### src/rtl/cmp_pkg.sv
// Shared definitions for the multi-mode sequential comparator: mode codes,
// FSM state encoding and small mode-decoding helpers.
package cmp_pkg;

  localparam logic [2:0] CMP_EQ  = 3'd0;
  localparam logic [2:0] CMP_NE  = 3'd1;
  localparam logic [2:0] CMP_LTU = 3'd2;
  localparam logic [2:0] CMP_GEU = 3'd3;
  localparam logic [2:0] CMP_LTS = 3'd4;
  localparam logic [2:0] CMP_GES = 3'd5;

  typedef enum logic [1:0] {
    IDLE = 2'd0,
    SCAN = 2'd1,
    DONE = 2'd2
  } state_t;

  function automatic logic is_signed(input logic [2:0] mode);
    return (mode == CMP_LTS) || (mode == CMP_GES);
  endfunction

  // Reserved codes (6, 7) always report false.
  function automatic logic mode_result(input logic [2:0] mode,
                                       input logic       zero,
                                       input logic       lt);
    logic res;
    case (mode)
      CMP_EQ:           res = zero;
      CMP_NE:           res = !zero;
      CMP_LTU, CMP_LTS: res = lt;
      CMP_GEU, CMP_GES: res = !lt;
      default:          res = 1'b0;
    endcase
    return res;
  endfunction

endpackage

### src/rtl/cmp_chunk.sv
// Combinational CHUNK-wide compare; msb_signed flips the top bit of both
// operands so an unsigned compare yields the two's-complement ordering.
module cmp_chunk #(
  parameter int CHUNK = 5
) (
  input  logic [CHUNK-1:0] a,
  input  logic [CHUNK-1:0] b,
  input  logic             msb_signed,
  output logic             eq,
  output logic             lt
);

  logic [CHUNK-1:0] flip;
  logic [CHUNK-1:0] a_m;
  logic [CHUNK-1:0] b_m;

  always_comb begin
    flip            = '0;
    flip[CHUNK-1]   = msb_signed;
    a_m             = a ^ flip;
    b_m             = b ^ flip;
    eq              = (a_m == b_m);
    lt              = (a_m < b_m);
  end

endmodule

### src/rtl/cmp_unit.sv
// Sequential MSB-chunk-first comparator with valid/ready handshakes.
// Build option: CMP_EARLY_EXIT_EN ends the scan at the first differing chunk.
module cmp_unit
  import cmp_pkg::*;
#(
  parameter int WIDTH = 20,
  parameter int CHUNK = 5
) (
  input  logic             clk,
  input  logic             rst_n,
  input  logic             in_valid,
  output logic             in_ready,
  input  logic [WIDTH-1:0] register_A,
  input  logic [WIDTH-1:0] register_B,
  input  logic [2:0]       mode,
  output logic             out_valid,
  input  logic             out_ready,
  output logic             result,
  output logic             zero_flag,
  output logic             lt_flag
);

  localparam int NCHUNK = WIDTH / CHUNK;
  localparam int IDXW   = (NCHUNK > 1) ? $clog2(NCHUNK) : 1;
  localparam logic [IDXW-1:0] LAST_IDX = IDXW'(NCHUNK - 1);

`ifdef CMP_EARLY_EXIT_EN
  localparam bit EARLY_EXIT = 1'b1;
`else
  localparam bit EARLY_EXIT = 1'b0;
`endif

  if ((CHUNK < 1) || (WIDTH % CHUNK != 0)) begin : g_bad_chunk
    $error("cmp_unit: WIDTH must be a positive multiple of CHUNK");
  end

  state_t          state_reg, state_next;
  logic [WIDTH-1:0] a_reg, b_reg;
  logic [2:0]      mode_reg;
  logic [IDXW-1:0] idx_reg;
  logic            diff_seen_reg, lt_reg;
  logic            result_reg, zero_flag_reg, lt_flag_reg;

  logic [CHUNK-1:0] a_chunk, b_chunk;
  logic             msb_signed, chunk_eq, chunk_lt, chunk_diff;
  logic             diff_now, lt_now, scan_last;

  assign a_chunk    = a_reg[int'(idx_reg)*CHUNK +: CHUNK];
  assign b_chunk    = b_reg[int'(idx_reg)*CHUNK +: CHUNK];
  assign msb_signed = is_signed(mode_reg) && (idx_reg == LAST_IDX);

  cmp_chunk #(.CHUNK(CHUNK)) u_chunk (
    .a          (a_chunk),
    .b          (b_chunk),
    .msb_signed (msb_signed),
    .eq         (chunk_eq),
    .lt         (chunk_lt)
  );

  // Only the most significant differing chunk decides the ordering.
  assign chunk_diff = !chunk_eq;
  assign diff_now   = diff_seen_reg | chunk_diff;
  assign lt_now     = diff_seen_reg ? lt_reg : (chunk_diff & chunk_lt);
  assign scan_last  = (idx_reg == '0) || (EARLY_EXIT && chunk_diff);

  always_ff @(posedge clk or negedge rst_n) begin
    if (!rst_n) state_reg <= IDLE;
    else        state_reg <= state_next;
  end

  always_comb begin
    state_next = state_reg;
    case (state_reg)
      IDLE:    if (in_valid)  state_next = SCAN;
      SCAN:    if (scan_last) state_next = DONE;
      DONE:    if (out_ready) state_next = IDLE;
      default: state_next = IDLE;
    endcase
  end

  always_comb begin
    in_ready  = (state_reg == IDLE);
    out_valid = (state_reg == DONE);
  end

  always_ff @(posedge clk or negedge rst_n) begin
    if (!rst_n) begin
      a_reg         <= '0;
      b_reg         <= '0;
      mode_reg      <= CMP_EQ;
      idx_reg       <= '0;
      diff_seen_reg <= 1'b0;
      lt_reg        <= 1'b0;
      result_reg    <= 1'b0;
      zero_flag_reg <= 1'b0;
      lt_flag_reg   <= 1'b0;
    end else begin
      case (state_reg)
        IDLE: if (in_valid) begin
          a_reg         <= register_A;
          b_reg         <= register_B;
          mode_reg      <= mode;
          idx_reg       <= LAST_IDX;
          diff_seen_reg <= 1'b0;
          lt_reg        <= 1'b0;
        end
        SCAN: begin
          diff_seen_reg <= diff_now;
          lt_reg        <= lt_now;
          if (scan_last) begin
            zero_flag_reg <= !diff_now;
            lt_flag_reg   <= lt_now;
            result_reg    <= mode_result(mode_reg, !diff_now, lt_now);
          end else begin
            idx_reg <= idx_reg - IDXW'(1);
          end
        end
        default: ;
      endcase
    end
  end

  assign result    = result_reg;
  assign zero_flag = zero_flag_reg;
  assign lt_flag   = lt_flag_reg;

endmodule

### config.mk
export PLATFORM = ihp-sg13g2
export DESIGN_NAME = cmp_unit
export DESIGN_NICKNAME = d
export VERILOG_FILES = /design/src/rtl/cmp_pkg.sv /design/src/rtl/cmp_chunk.sv /design/src/rtl/cmp_unit.sv
export SDC_FILE = /design/constraint.sdc
export NUM_CORES = 1
export LEC_CHECK = 0
export ABC_AREA = 1
export BUFFER_PORTS_ARGS = -buffer_cell sg13g2_buf_2
export CAP_MARGIN = 20
export CORE_UTILIZATION = 52
export CTS_BUF_LIST = sg13g2_buf_8
export CTS_CLUSTER_SIZE = 6
export DETAILED_ROUTE_END_ITERATION = 6
export PLACE_DENSITY = 0.8
export SLEW_MARGIN = 30
export SYNTH_ARGS = -nofsm -noshare
export SYNTH_HDL_FRONTEND = slang
export SYNTH_SLANG_ARGS = --single-unit
### constraint.sdc
create_clock -name clk -period 1.6 [get_ports clk]
set_clock_uncertainty 0.2 [all_clocks]
set_input_delay 0.4 -clock clk [delete_from_list [all_inputs] [get_ports clk]]
set_output_delay 0.4 -clock clk [all_outputs]
set_load 0.1 [all_outputs]
# Word level (Yosys, flattened, before mapping)

Index checks and enable logic that the tools add are counted.

$add $sub $neg: 1
Multipliers: 1
Order comparisons: 1
Equality and inequality tests: 13
Shift-type cells: 2
Multiplexer cells: 12
Bitwise logic cells: 4
Reduce and logical (&&, ||, !) cells: 16

Operators by type and width:

| operator                                                           | count |
|---|---|
| 20-bit by 32-bit indexed part select with 5-bit output             | 1 |
| 20-bit by 6-bit indexed part select with 5-bit output              | 1 |
| 2-bit 2-to-1 mux                                                   | 5 |
| 5-bit XOR                                                          | 2 |
| 3-bit by 2-bit == test with 1-bit output, second input constant    | 2 |
| 3-bit == test, second input constant                               | 2 |
| 2-bit inequality test, second input constant                       | 3 |
| 2-bit one-hot mux with 3 select lines                              | 1 |
| 2-bit AND reduction                                                | 3 |
| 3-bit AND reduction                                                | 2 |
| 5-bit == test                                                      | 1 |
| 5-bit less-than comparator                                         | 1 |
| 2-bit by 3-bit multiplier with 5-bit output, second input constant | 1 |
| 2-bit == test, second input constant                               | 2 |
| 2-bit logical NOT                                                  | 2 |
| 1-bit one-hot mux with 2 select lines                              | 2 |
| 1-bit one-hot mux with 4 select lines                              | 1 |
| 2-bit one-hot mux with 2 select lines                              | 1 |
| 2-bit OR reduction                                                 | 2 |
| 3-bit by 1-bit == test with 1-bit output, second input constant    | 1 |
| 1-bit logical NOT                                                  | 3 |
| 3-bit logical NOT                                                  | 1 |
| 2-bit by 1-bit == test with 1-bit output, second input constant    | 1 |
| 1-bit 2-to-1 mux                                                   | 2 |
| 7 further kinds                                                    | 7 |

Bits in registers: 52
Bits of input ports: 47
Logic and storage cells: 60

# Logic depth before layout (Yosys ltp)

Gate-level depths: netlist of the first run.

Depth in word-level cells: 10
Depth in mapped cells: 16
Mapped depth without buffers: 16

# Modules after synthesis

A second synthesis of the first run with hierarchy kept.

Cell total of the unflattened synthesis: 235
Area, all modules: 4559.2 µm²

Modules (own cells, without submodules):

| module    | times used | cells each | area an instance (µm²) | seq. area each (µm²) |
|---|---|---|---|---|
| cmp_unit  | 1          | 208        | 4316.1                 | 2547.4 |
| cmp_chunk | 1          | 27         | 243.1                  | 0.0 |

# Least setup slack after synthesis of the first run

OpenSTA, ideal clock, no wires.

Path type: reg-to-reg
From: register state_reg[1]
To: register mode_reg[1]
Arrival: 1.416 ns
Data required time: 1.281 ns
Path slack: -0.134 ns
Stages on the path, launching flop included: 6
Path buffers: 2
Path through: dfrbpq_1 > nor2_1 > nand2_1 > buf_1 > buf_1 > mux2_1

Word-level cells in the longest chain between the ends: 2

Ends and longest elaborated chain:

| element                              | RTL line        | source |
|---|---|---|
| from (decl)                          | cmp_unit.sv:37  | `state_t state_reg, state_next;` |
| from (signal assigned)               | cmp_unit.sv:68  | `else state_reg <= state_next;` |
| 2-bit logical NOT                    | -               |  |
| net in_ready                         | cmp_unit.sv:12  | `output logic in_ready,` |
| 2-bit AND reduction (no source line) | -               |  |
| to (signal assigned)                 | cmp_unit.sv:102 | `mode_reg <= mode;` |
| to (decl)                            | cmp_unit.sv:39  | `logic [2:0] mode_reg;` |

The timed path passes the listed nets, and every way through them passes these cells.
A chain may end at the register's enable or synchronous reset.

# Worst setup path in the final report of the first run

From: register idx_reg[0]
To: register result_reg, in the netlist result

Word-level cells in the longest chain between the ends: 9
Elaborated cells between the ends (all ways): 18

Ends and longest elaborated chain:

| element                                                                                             | RTL line        | source |
|---|---|---|
| from (decl)                                                                                         | cmp_unit.sv:40  | `logic [IDXW-1:0] idx_reg;` |
| from (signal assigned)                                                                              | cmp_unit.sv:115 | `idx_reg <= idx_reg - IDXW'(1);` |
| parallel branches: the longest is 9 deep, another holds 2-bit by 3-bit multiplier with 5-bit output | -               |  |
| to (signal assigned)                                                                                | cmp_unit.sv:113 | `result_reg <= mode_result(mode_reg, !diff_now, lt_now);` |
| to (decl)                                                                                           | cmp_unit.sv:42  | `logic result_reg, zero_flag_reg, lt_flag_reg;` |

Several ways; the timed one is not identified.

==> flow_metrics.tcl, run 1 <==
set metrics [dict create \
    drv_slew 0 \
    dp_hpwl_um 6597 \
    cts_root_buf "buf_8" \
    die_h_um 132.0 \
    final_cell_area_um2 5773 \
    start_kind "flop" \
    vdd_ir_drop_max_mv 9.605 \
    path_cells "buf_4, buf_4, a21oi_2, o21ai_1, nand2_2, nand2_1, nand2_2, nand2b_2, nor2_2, nand2_2, nor2b_2, nor2_1, nand2_1, nand3_1, nand2_1" \
    num_antenna_cells 0 \
    yosys_warnings 1 \
    drt-total-wl_um 8129 \
    nFillCells 467 \
    place_area_um2 5481 \
    die_w_um 132.0 \
    finalCriticalPeriod_ns 1.562 \
    relSlewSlack_pct 84.98 \
    port_buffers 51 \
    ctsHoldBuffers 0 \
    fin_tns_setup_ns 0 \
    reg2reg_from "idx_reg[0]" \
    post-route-util_pct 63.32 \
    vias_per_cell 5.641 \
    ys_seq_area_share_pct 52.10 \
    drv_cap 0 \
    grtUsageTotal_pct 6.787 \
    antenna_found_initial 0 \
    fin_nets 404 \
    grt_max_degree 9 \
    grt_pass1_wl_um 13160 \
    slowest_stage "dfrbpq_2" \
    worst_pin_slew_ns 0.3767 \
    rows 25 \
    reg2regPathDepth 15 \
    area_growth_pct 18.07 \
    grt_pass1_vias 2205 \
    worst_path_dominant_cell_family "simple AND/OR/NAND/NOR gates" \
    fin_crit_sh_pct 97.65 \
    fmax_mhz 640.0 \
    hold_viol_final 0 \
    cellPowerDensity_nw_per_um2 1046 \
    cts_tree "built" \
    drc 0 \
    firstDrtPassIters 4 \
    clkSinkCount 52 \
    hp-class "reg2reg" \
    cp.depth 15 \
    clockBufferDepth 2 \
    clk_latency_ns 0.17 \
    ys_types 26 \
    drv_fanout 0 \
    power.leakage_nw 248.7 \
    required_ns 1.45 \
    timing.rr.end "result" \
    syn-mean-instance-area_um2 18.18 \
    htreeDepth 3 \
    drt_iter0_drc 150 \
    drive_gt1_share_pct 31.20 \
    r2r_slack_ns 0.04 \
    die-area_um2 17420 \
    avgRoutedWirePerCell_um 22.64 \
    gp_congestion 0.4958 \
    ys_seq_elements 52 \
    numCtsBuffers 9 \
    arrival_ns 1.42 \
    worstSetupPathType "reg2reg" \
    crit_path_end_kind "flop" \
    start_util_pct 53.63 \
    syn_inst 269 \
    coreArea_um2 9117 \
    clk_pin_slew_ns 0.03 \
    rsz0062_at_grt "yes" \
    ioPinCount 52 \
    vias 2025 \
    netlist_area_um2 4890 \
    hold_end "a_reg[12]" \
    synth_ff_type "dfrbpq_1" \
    taps 0 \
    ant_nets 0 \
    final_cell_mix "57 x buf_2, 50 x dfrbpq_1, 41 x nand2_1" \
    cp_max_fo 6 \
    layout_commonest_cell "buf_2" \
    outcome "finished, final reports clean" \
    path_buf_inv 2 \
    holdPathStages 2 \
    syn_nets 316 \
    hp-start "a_reg[12]" \
    slowest_delay_ns 0.20 \
    setup_viol 0 \
    grt-ovfl-total 0 \
]
==> per-layer routing <==
| metal | wire, um | GRT usage (%) |
|---|---|---|
| Metal5 | 0 | 0 |
| Metal4 | 168 | 0.1626 |
| Metal3 | 3475 | 10.39 |
| Metal2 | 4486 | 17.51 |
==> kinds of logic (layout without fill, tap and decap cells) <==
family,Yosys count,in the layout,share of synthesized area [%]
buf+inv,32,122,7.199
flops,52,52,52.10
xor+xnor,2,2,0.5937
mux,37,37,13.73
compound gates,30,30,6.011
simple gates,116,116,20.37
==> worst reg2reg max path: stages (launching register included) <==
cell and delay (ns):
dfrbpq_2 0.20, buf_4 0.11, buf_4 0.12, a21oi_2 0.05
o21ai_1 0.05, nand2_2 0.09, nand2_1 0.06, nand2_2 0.06
nand2b_2 0.11, nor2_2 0.06, nand2_2 0.08, nor2b_2 0.06
nor2_1 0.04, nand2_1 0.04, nand3_1 0.07, nand2_1 0.05
==> metrics by stage <==
stage / instances / setup WS (ns) / hold WS, ns / total power, mW
2_1_floorplan: 269 / 0.1316 / 0.07146 / 4.777
3_3_place_gp: 342 / 0.05214 / 0.08620 / 5.189
3_5_place_dp: 342 / -0.004653 / 0.09515 / 5.258
4_1_cts: 355 / 0.003433 / 0.1035 / 5.999
5_1_grt: 359 / -0.06027 / 0.1196 / 6.398
6_report: 359 / 0.03753 / 0.1005 / 6.037
==> report_power, final <==
group / internal (mW) / switching [mW] / total (mW)
sequential: 2.64 / 0.261 / 2.90
clock: 0.421 / 0.308 / 0.730
combinational: 1.11 / 1.30 / 2.40
==> synthesized netlist by cell type (4+ instances only) <==
cell type	number	area share, %
a21oi_1	17	3.2
a21oi_2	4	1.2
buf_1	6	0.89
dfrbpq_1	52	52
inv_1	17	1.9
mux2_1	37	14
nand2_1	43	6.4
nand2_2	19	4.2
nand3_1	21	3.9
nor2_1	19	2.8
o21ai_1	9	1.7
==> worst max path at each step <==
| stage | startpoint | to | slack [ns] |
|---|---|---|---|
| finish | idx_reg[0] | result | 0.04 |
| global route | idx_reg[0] | result | -0.06 |
| CTS | idx_reg[1] | result | 0.003 |
| detailed placement | idx_reg[0] | result | -0.005 |
| global placement | idx_reg[0] | result | 0.05 |
| floorplan | state_reg[1] | out_valid | 0.13 |
==> layout make-up <==
class                      count  area, um2  share of cell area (%)
clock inverter                 4      21.77                  0.3771
sequential                    52       2551                   44.19
multi-input combinational    185       2007                   34.76
timing repair buffer          89      852.8                   14.77
inverter                      20      128.8                   2.231
clock buffer                   9      212.3                   3.677
==> repair_timing <==
item                       4_1_cts  5_1_grt
pin swaps                        0        7
setup endpoints to repair        1        3
setup buffers                    0        4
resized for setup                2        6
Power figures use the tool's default switching activity.
==> inputs of run 2 (changes only) <==
--- a/config.mk
+++ b/config.mk
@@ -6,13 +6,13 @@
 export NUM_CORES = 1
 export LEC_CHECK = 0
 export ABC_AREA = 1
-export BUFFER_PORTS_ARGS = -buffer_cell sg13g2_buf_2
 export CAP_MARGIN = 20
-export CORE_UTILIZATION = 52
+export CORE_UTILIZATION = 57
 export CTS_BUF_LIST = sg13g2_buf_8
 export CTS_CLUSTER_SIZE = 6
 export DETAILED_ROUTE_END_ITERATION = 6
-export PLACE_DENSITY = 0.8
+export DONT_BUFFER_PORTS = 1
+export PLACE_DENSITY = 0.79
 export SLEW_MARGIN = 30
 export SYNTH_ARGS = -nofsm -noshare
 export SYNTH_HDL_FRONTEND = slang
==> flow_metrics.tcl, run 2 (same netlist as run 1, synthesis figures left out) <==
set metrics [dict create \
    reg2regPathDepth 14 \
    grtUsageTotal_pct 6.690 \
    clkSinkCount 52 \
    hold_viol_final 0 \
    grt_pass1_vias 1813 \
    die-area_um2 16290 \
    rsz0062_at_grt "yes" \
    start_kind "flop" \
    drt_iter0_drc 111 \
    port_buffers 0 \
    drt-total-wl_um 7624 \
    clk_pin_slew_ns 0.03 \
    antenna_found_initial 0 \
    dp_hpwl_um 5922 \
    dp.cells 279 \
    taps 0 \
    coreArea_um2 8361 \
    finalCriticalPeriod_ns 1.579 \
    hp-start "a_reg[3]" \
    fmax_mhz 633.3 \
    critPathLaunch "idx_reg[0]" \
    drc 0 \
    slowest_delay_ns 0.18 \
    grt_max_degree 53 \
    r2r_slack_ns 0.02 \
    ioPinCount 52 \
    cp_max_fo 8 \
    cts_root_buf "buf_8" \
    required_ns 1.46 \
    vias 1761 \
    cp.depth 14 \
    timing.hold.ws_ns 0.09952 \
    arrival_ns 1.44 \
    post-route-util_pct 62.39 \
    relSlewSlack_pct 82.25 \
    num_antenna_cells 0 \
    fin_crit_sh_pct 98.70 \
    worst_pin_slew_ns 0.4450 \
    drv_cap 0 \
    worst_path_dominant_cell_family "simple AND/OR/NAND/NOR gates" \
    reg2reg_from "idx_reg[0]" \
    rows 24 \
    timing.rr.end "result" \
    hp-class "reg2reg" \
    multi_input_comb_area_um2 2010 \
    fin_nets 341 \
    endpoint "result" \
    worstSetupPathType "reg2reg" \
    vias_per_cell 5.949 \
    seq_area_um2 2549 \
    grt-ovfl-total 0 \
    grt_pass1_wl_um 11690 \
    path_cells "buf_8, buf_2, nand2_1, nand3_1, nand2_2, xnor2_1, nand2_2, a21oi_2, nand2_2, nand2_2, nand2_2, nand2_2, nand3_1, nand2_1" \
    cp_common_cell "nand2_2" \
    firstDrtPassIters 4 \
    crit_path_end_kind "flop" \
    clockBufferDepth 2 \
    drv_fanout 0 \
    drive_gt1_share_pct 20.95 \
    ant_nets 0 \
    area_growth_pct 6.679 \
    die_w_um 127.6 \
    htreeDepth 3 \
    final_cell_mix "51 x dfrbpq_1, 40 x nand2_1, 37 x mux2_1" \
    nFillCells 441 \
    final_cells 296 \
    setup_viol 0 \
    slowest_stage "dfrbpq_1" \
    layout_commonest_cell "dfrbpq_1" \
    gp_congestion 0.4955 \
    numCtsBuffers 9 \
    fin_tns_setup_ns 0 \
    avgRoutedWirePerCell_um 25.76 \
    cts_tree "built" \
    path_buf_inv 2 \
    outcome "finished, final reports clean" \
    start_util_pct 58.49 \
    clk_latency_ns 0.17 \
    die_h_um 127.6 \
    drv_slew 0 \
]
## run 2: area by class of cell
class	count	area share (%)
clock buffer	9	4.070
sequential	52	48.87
inverter	20	2.470
clock inverter	4	0.4174
multi-input combinational	185	38.54
timing repair buffer	26	5.635
## run 2: stage by stage
step	setup WS (ns)	area [um2]
4_1_cts	0.007081	5133
6_report	0.02086	5216
5_1_grt	-0.07811	5216
3_5_place_dp	0.01781	4899
3_3_place_gp	0.05060	4899
2_1_floorplan	0.1316	4893
## run 2: worst min path at each step
stage                            to  depth (start not counted)
after CTS                 a_reg[12]                          2
after floorplan            a_reg[0]                          2
after detailed placement   a_reg[3]                          2
after global routing      a_reg[12]                          2
after global placement    a_reg[13]                          2
final                      a_reg[3]                          2
## run 2: worst reg2reg max path: stages, from the launching register on
cell and delay (ns):
dfrbpq_1 0.18, buf_8 0.09, buf_2 0.09, nand2_1 0.05, nand3_1 0.13, nand2_2 0.08
xnor2_1 0.16, nand2_2 0.10, a21oi_2 0.08, nand2_2 0.06, nand2_2 0.05, nand2_2 0.05
nand2_2 0.03, nand3_1 0.07, nand2_1 0.04
## run 2: timing repair
action                     in CTS  in global routing
setup buffers                   0                  4
hold buffers                    0                  0
setup endpoints to repair       0                  3
resized for setup               0                 12
## run 2: layer usage
metal,wire [um],track usage (%),vias up
Metal5,0,0,-
Metal4,54,0,0
Metal3,3236,9.857,16
Metal2,4333,17.87,766
Metal1,-,-,979
Power of run 2 is not shown: default switching activity piles up to over one toggle a cycle in this logic, so the estimate is an artifact.
==> inputs of run 3 (changes only) <==
--- a/config.mk
+++ b/config.mk
@@ -6,6 +6,7 @@
 export NUM_CORES = 1
 export LEC_CHECK = 0
 export ABC_AREA = 1
+export ABC_CLOCK_PERIOD_IN_PS = 1600
 export CAP_MARGIN = 20
 export CORE_UTILIZATION = 57
 export CTS_BUF_LIST = sg13g2_buf_8
@@ -16,4 +17,5 @@
 export SLEW_MARGIN = 30
 export SYNTH_ARGS = -nofsm -noshare
 export SYNTH_HDL_FRONTEND = slang
+export SYNTH_HIERARCHICAL = 1
 export SYNTH_SLANG_ARGS = --single-unit
==> flow_metrics.tcl, run 3 <==
set metrics [dict create \
    outcome "finished with violations" \
    violations "setup timing" \
    antenna_found_initial 0 \
    grtUsageTotal_pct 6.743 \
    clkSinkCount 52 \
    fin_crit_sh_pct 103.4 \
    worst_pin_slew_ns 0.4353 \
    cts_root_buf "buf_8" \
    worstSetupPathType "reg2reg" \
    netlist_area_um2 4560 \
    relSlewSlack_pct 82.64 \
    clk_pin_slew_ns 0.03 \
    drc 0 \
    cp_max_fo 7 \
    synth.top_cell.area_share_pct 55.87 \
    syn_nets 282 \
    drv_slew 0 \
    drv_fanout 0 \
    finalCriticalPeriod_ns 1.654 \
    synth.most_common_cell "dfrbpq_1" \
    yosys_warnings 4 \
    final_cell_mix "50 x dfrbpq_1, 40 x mux2_1, 30 x nand2_1" \
    crit_path_end_kind "flop" \
    drv_cap 0 \
    setup_viol 3 \
    layout_commonest_cell "dfrbpq_1" \
    htreeDepth 3 \
    num_antenna_cells 0 \
    synth.largest_area_cell "dfrbpq_1" \
    fmax_mhz 604.6 \
    timing.hold.ws_ns 0.09620 \
    grt_pass1_wl_um 11490 \
    grt-ovfl-total 0 \
    vias_per_cell 6.275 \
    die_w_um 124.4 \
    post-route-util_pct 66.30 \
    fin_ws_ns -0.05403 \
    fin_nets 314 \
    drive_gt1_share_pct 23.05 \
    dp.cells 249 \
    port_buffers 0 \
    start_kind "flop" \
    final_cells 269 \
    syn_inst 235 \
    die-area_um2 15490 \
    ys_top_cells_by_count "52 x dfrbpq_1, 40 x mux2_1, 39 x nand2_1" \
    start_util_pct 59.06 \
    ys_seq_elements 52 \
    clockBufferDepth 2 \
    required_ns 1.45 \
    avgRoutedWirePerCell_um 27.06 \
    place_area_um2 4690 \
    ys_seq_area_share_pct 55.87 \
    synth_area_leaders "dfrbpq_1 56%, mux2_1 16%, nand2_1 6.2%" \
    hold_viol_final 0 \
    area_growth_pct 12.26 \
    arrival_ns 1.51 \
    vias 1688 \
    drt-total-wl_um 7279 \
    clk_latency_ns 0.17 \
    nFillCells 370 \
    ctsHoldBuffers 0 \
    die_h_um 124.4 \
    ioPinCount 52 \
    coreArea_um2 7720 \
    numCtsBuffers 9 \
    hp-class "reg2reg" \
    ys_types 24 \
    syn-mean-instance-area_um2 19.40 \
    synth_ff_type "dfrbpq_1" \
    gp_congestion 0.5046 \
    final_cell_area_um2 5118 \
    grt_pass1_vias 1824 \
    cts_tree "built" \
    rows 23 \
    dp_hpwl_um 5537 \
    rsz0062_at_grt "yes" \
    drt_iter0_drc 95 \
    ant_nets 0 \
    grt_max_degree 53 \
    taps 0 \
    firstDrtPassIters 4 \
]
run 3: cells by family after synthesis:
| logic type | count (synthesis) | share of synthesized area, % |
|---|---|---|
| compound gates | 46 | 9.543 |
| xor+xnor | 5 | 1.592 |
| buf+inv | 26 | 5.293 |
| flops | 52 | 55.87 |
| mux | 40 | 15.92 |
| simple gates | 66 | 11.78 |
run 3: worst max-delay path: stages, from the launching register on:
cell      delay [ns]
dfrbpq_2        0.21
inv_4           0.06
buf_8           0.09
buf_1           0.07
nand2_1         0.06
a22oi_1         0.11
inv_2           0.05
nand2_2         0.03
nand2_2         0.06
nor3_2          0.11
nand2_2         0.07
nor2_2          0.07
buf_2           0.09
nand3b_1        0.08
nand3_1         0.08
nand3_1         0.05
a21oi_1         0.05
run 3: layout make-up:
class	count	area, um2	share of cell area [%]
inverters	13	87.09	1.702
repair buffers	34	401.0	7.834
clock inverters	4	21.77	0.4254
multi-input cells	157	1845	36.05
clock buffers	9	212.3	4.147
flip-flops and latches	52	2551	49.84
run 3: what timing repair did:
action	CTS	global route
endpoints found under the setup margin	3	5
hold endpoints to repair	0	0
resized for setup	22	13
setup buffers	5	3
pin swaps	9	8
run 3: worst paths after layout:
| path | startpoint | slack [ns] | cells after the start | to |
|---|---|---|---|---|
| setup reg to reg | idx_reg[0] | -0.05 | 16 | result |
| min in group asynchronous | rst_n | 0.13 | 0 | result |
| hold reg to reg | lt_reg | 0.1 | 2 | lt_reg |
| hold / removal | lt_reg | 0.1 | 2 | lt_reg |
| setup / recovery | idx_reg[0] | -0.05 | 16 | result |
| max in group asynchronous | rst_n | 1.05 | 0 | b_reg[6] |
run 3: per-layer routing:
layer	wire length (um)	global-route usage, %	part of all wire, %	vias to the layer above
Metal2	3951	17.42	54	740
Metal3	3070	10.07	42	40
Metal4	257	0.4854	3.5	0
Metal5	0	0	0	-
Metal1	-	-	-	908
run 3: stage by stage:
stage               setup TNS, ns  worst slack, ns
floorplan                       0         0.009708
global placement         -0.01742         -0.01280
detailed placement        -0.1135         -0.05711
CTS                      -0.01177         -0.01177
global route              -0.5846          -0.1761
finish                    -0.1210         -0.05403
Power of run 3 is left out for the same reason.
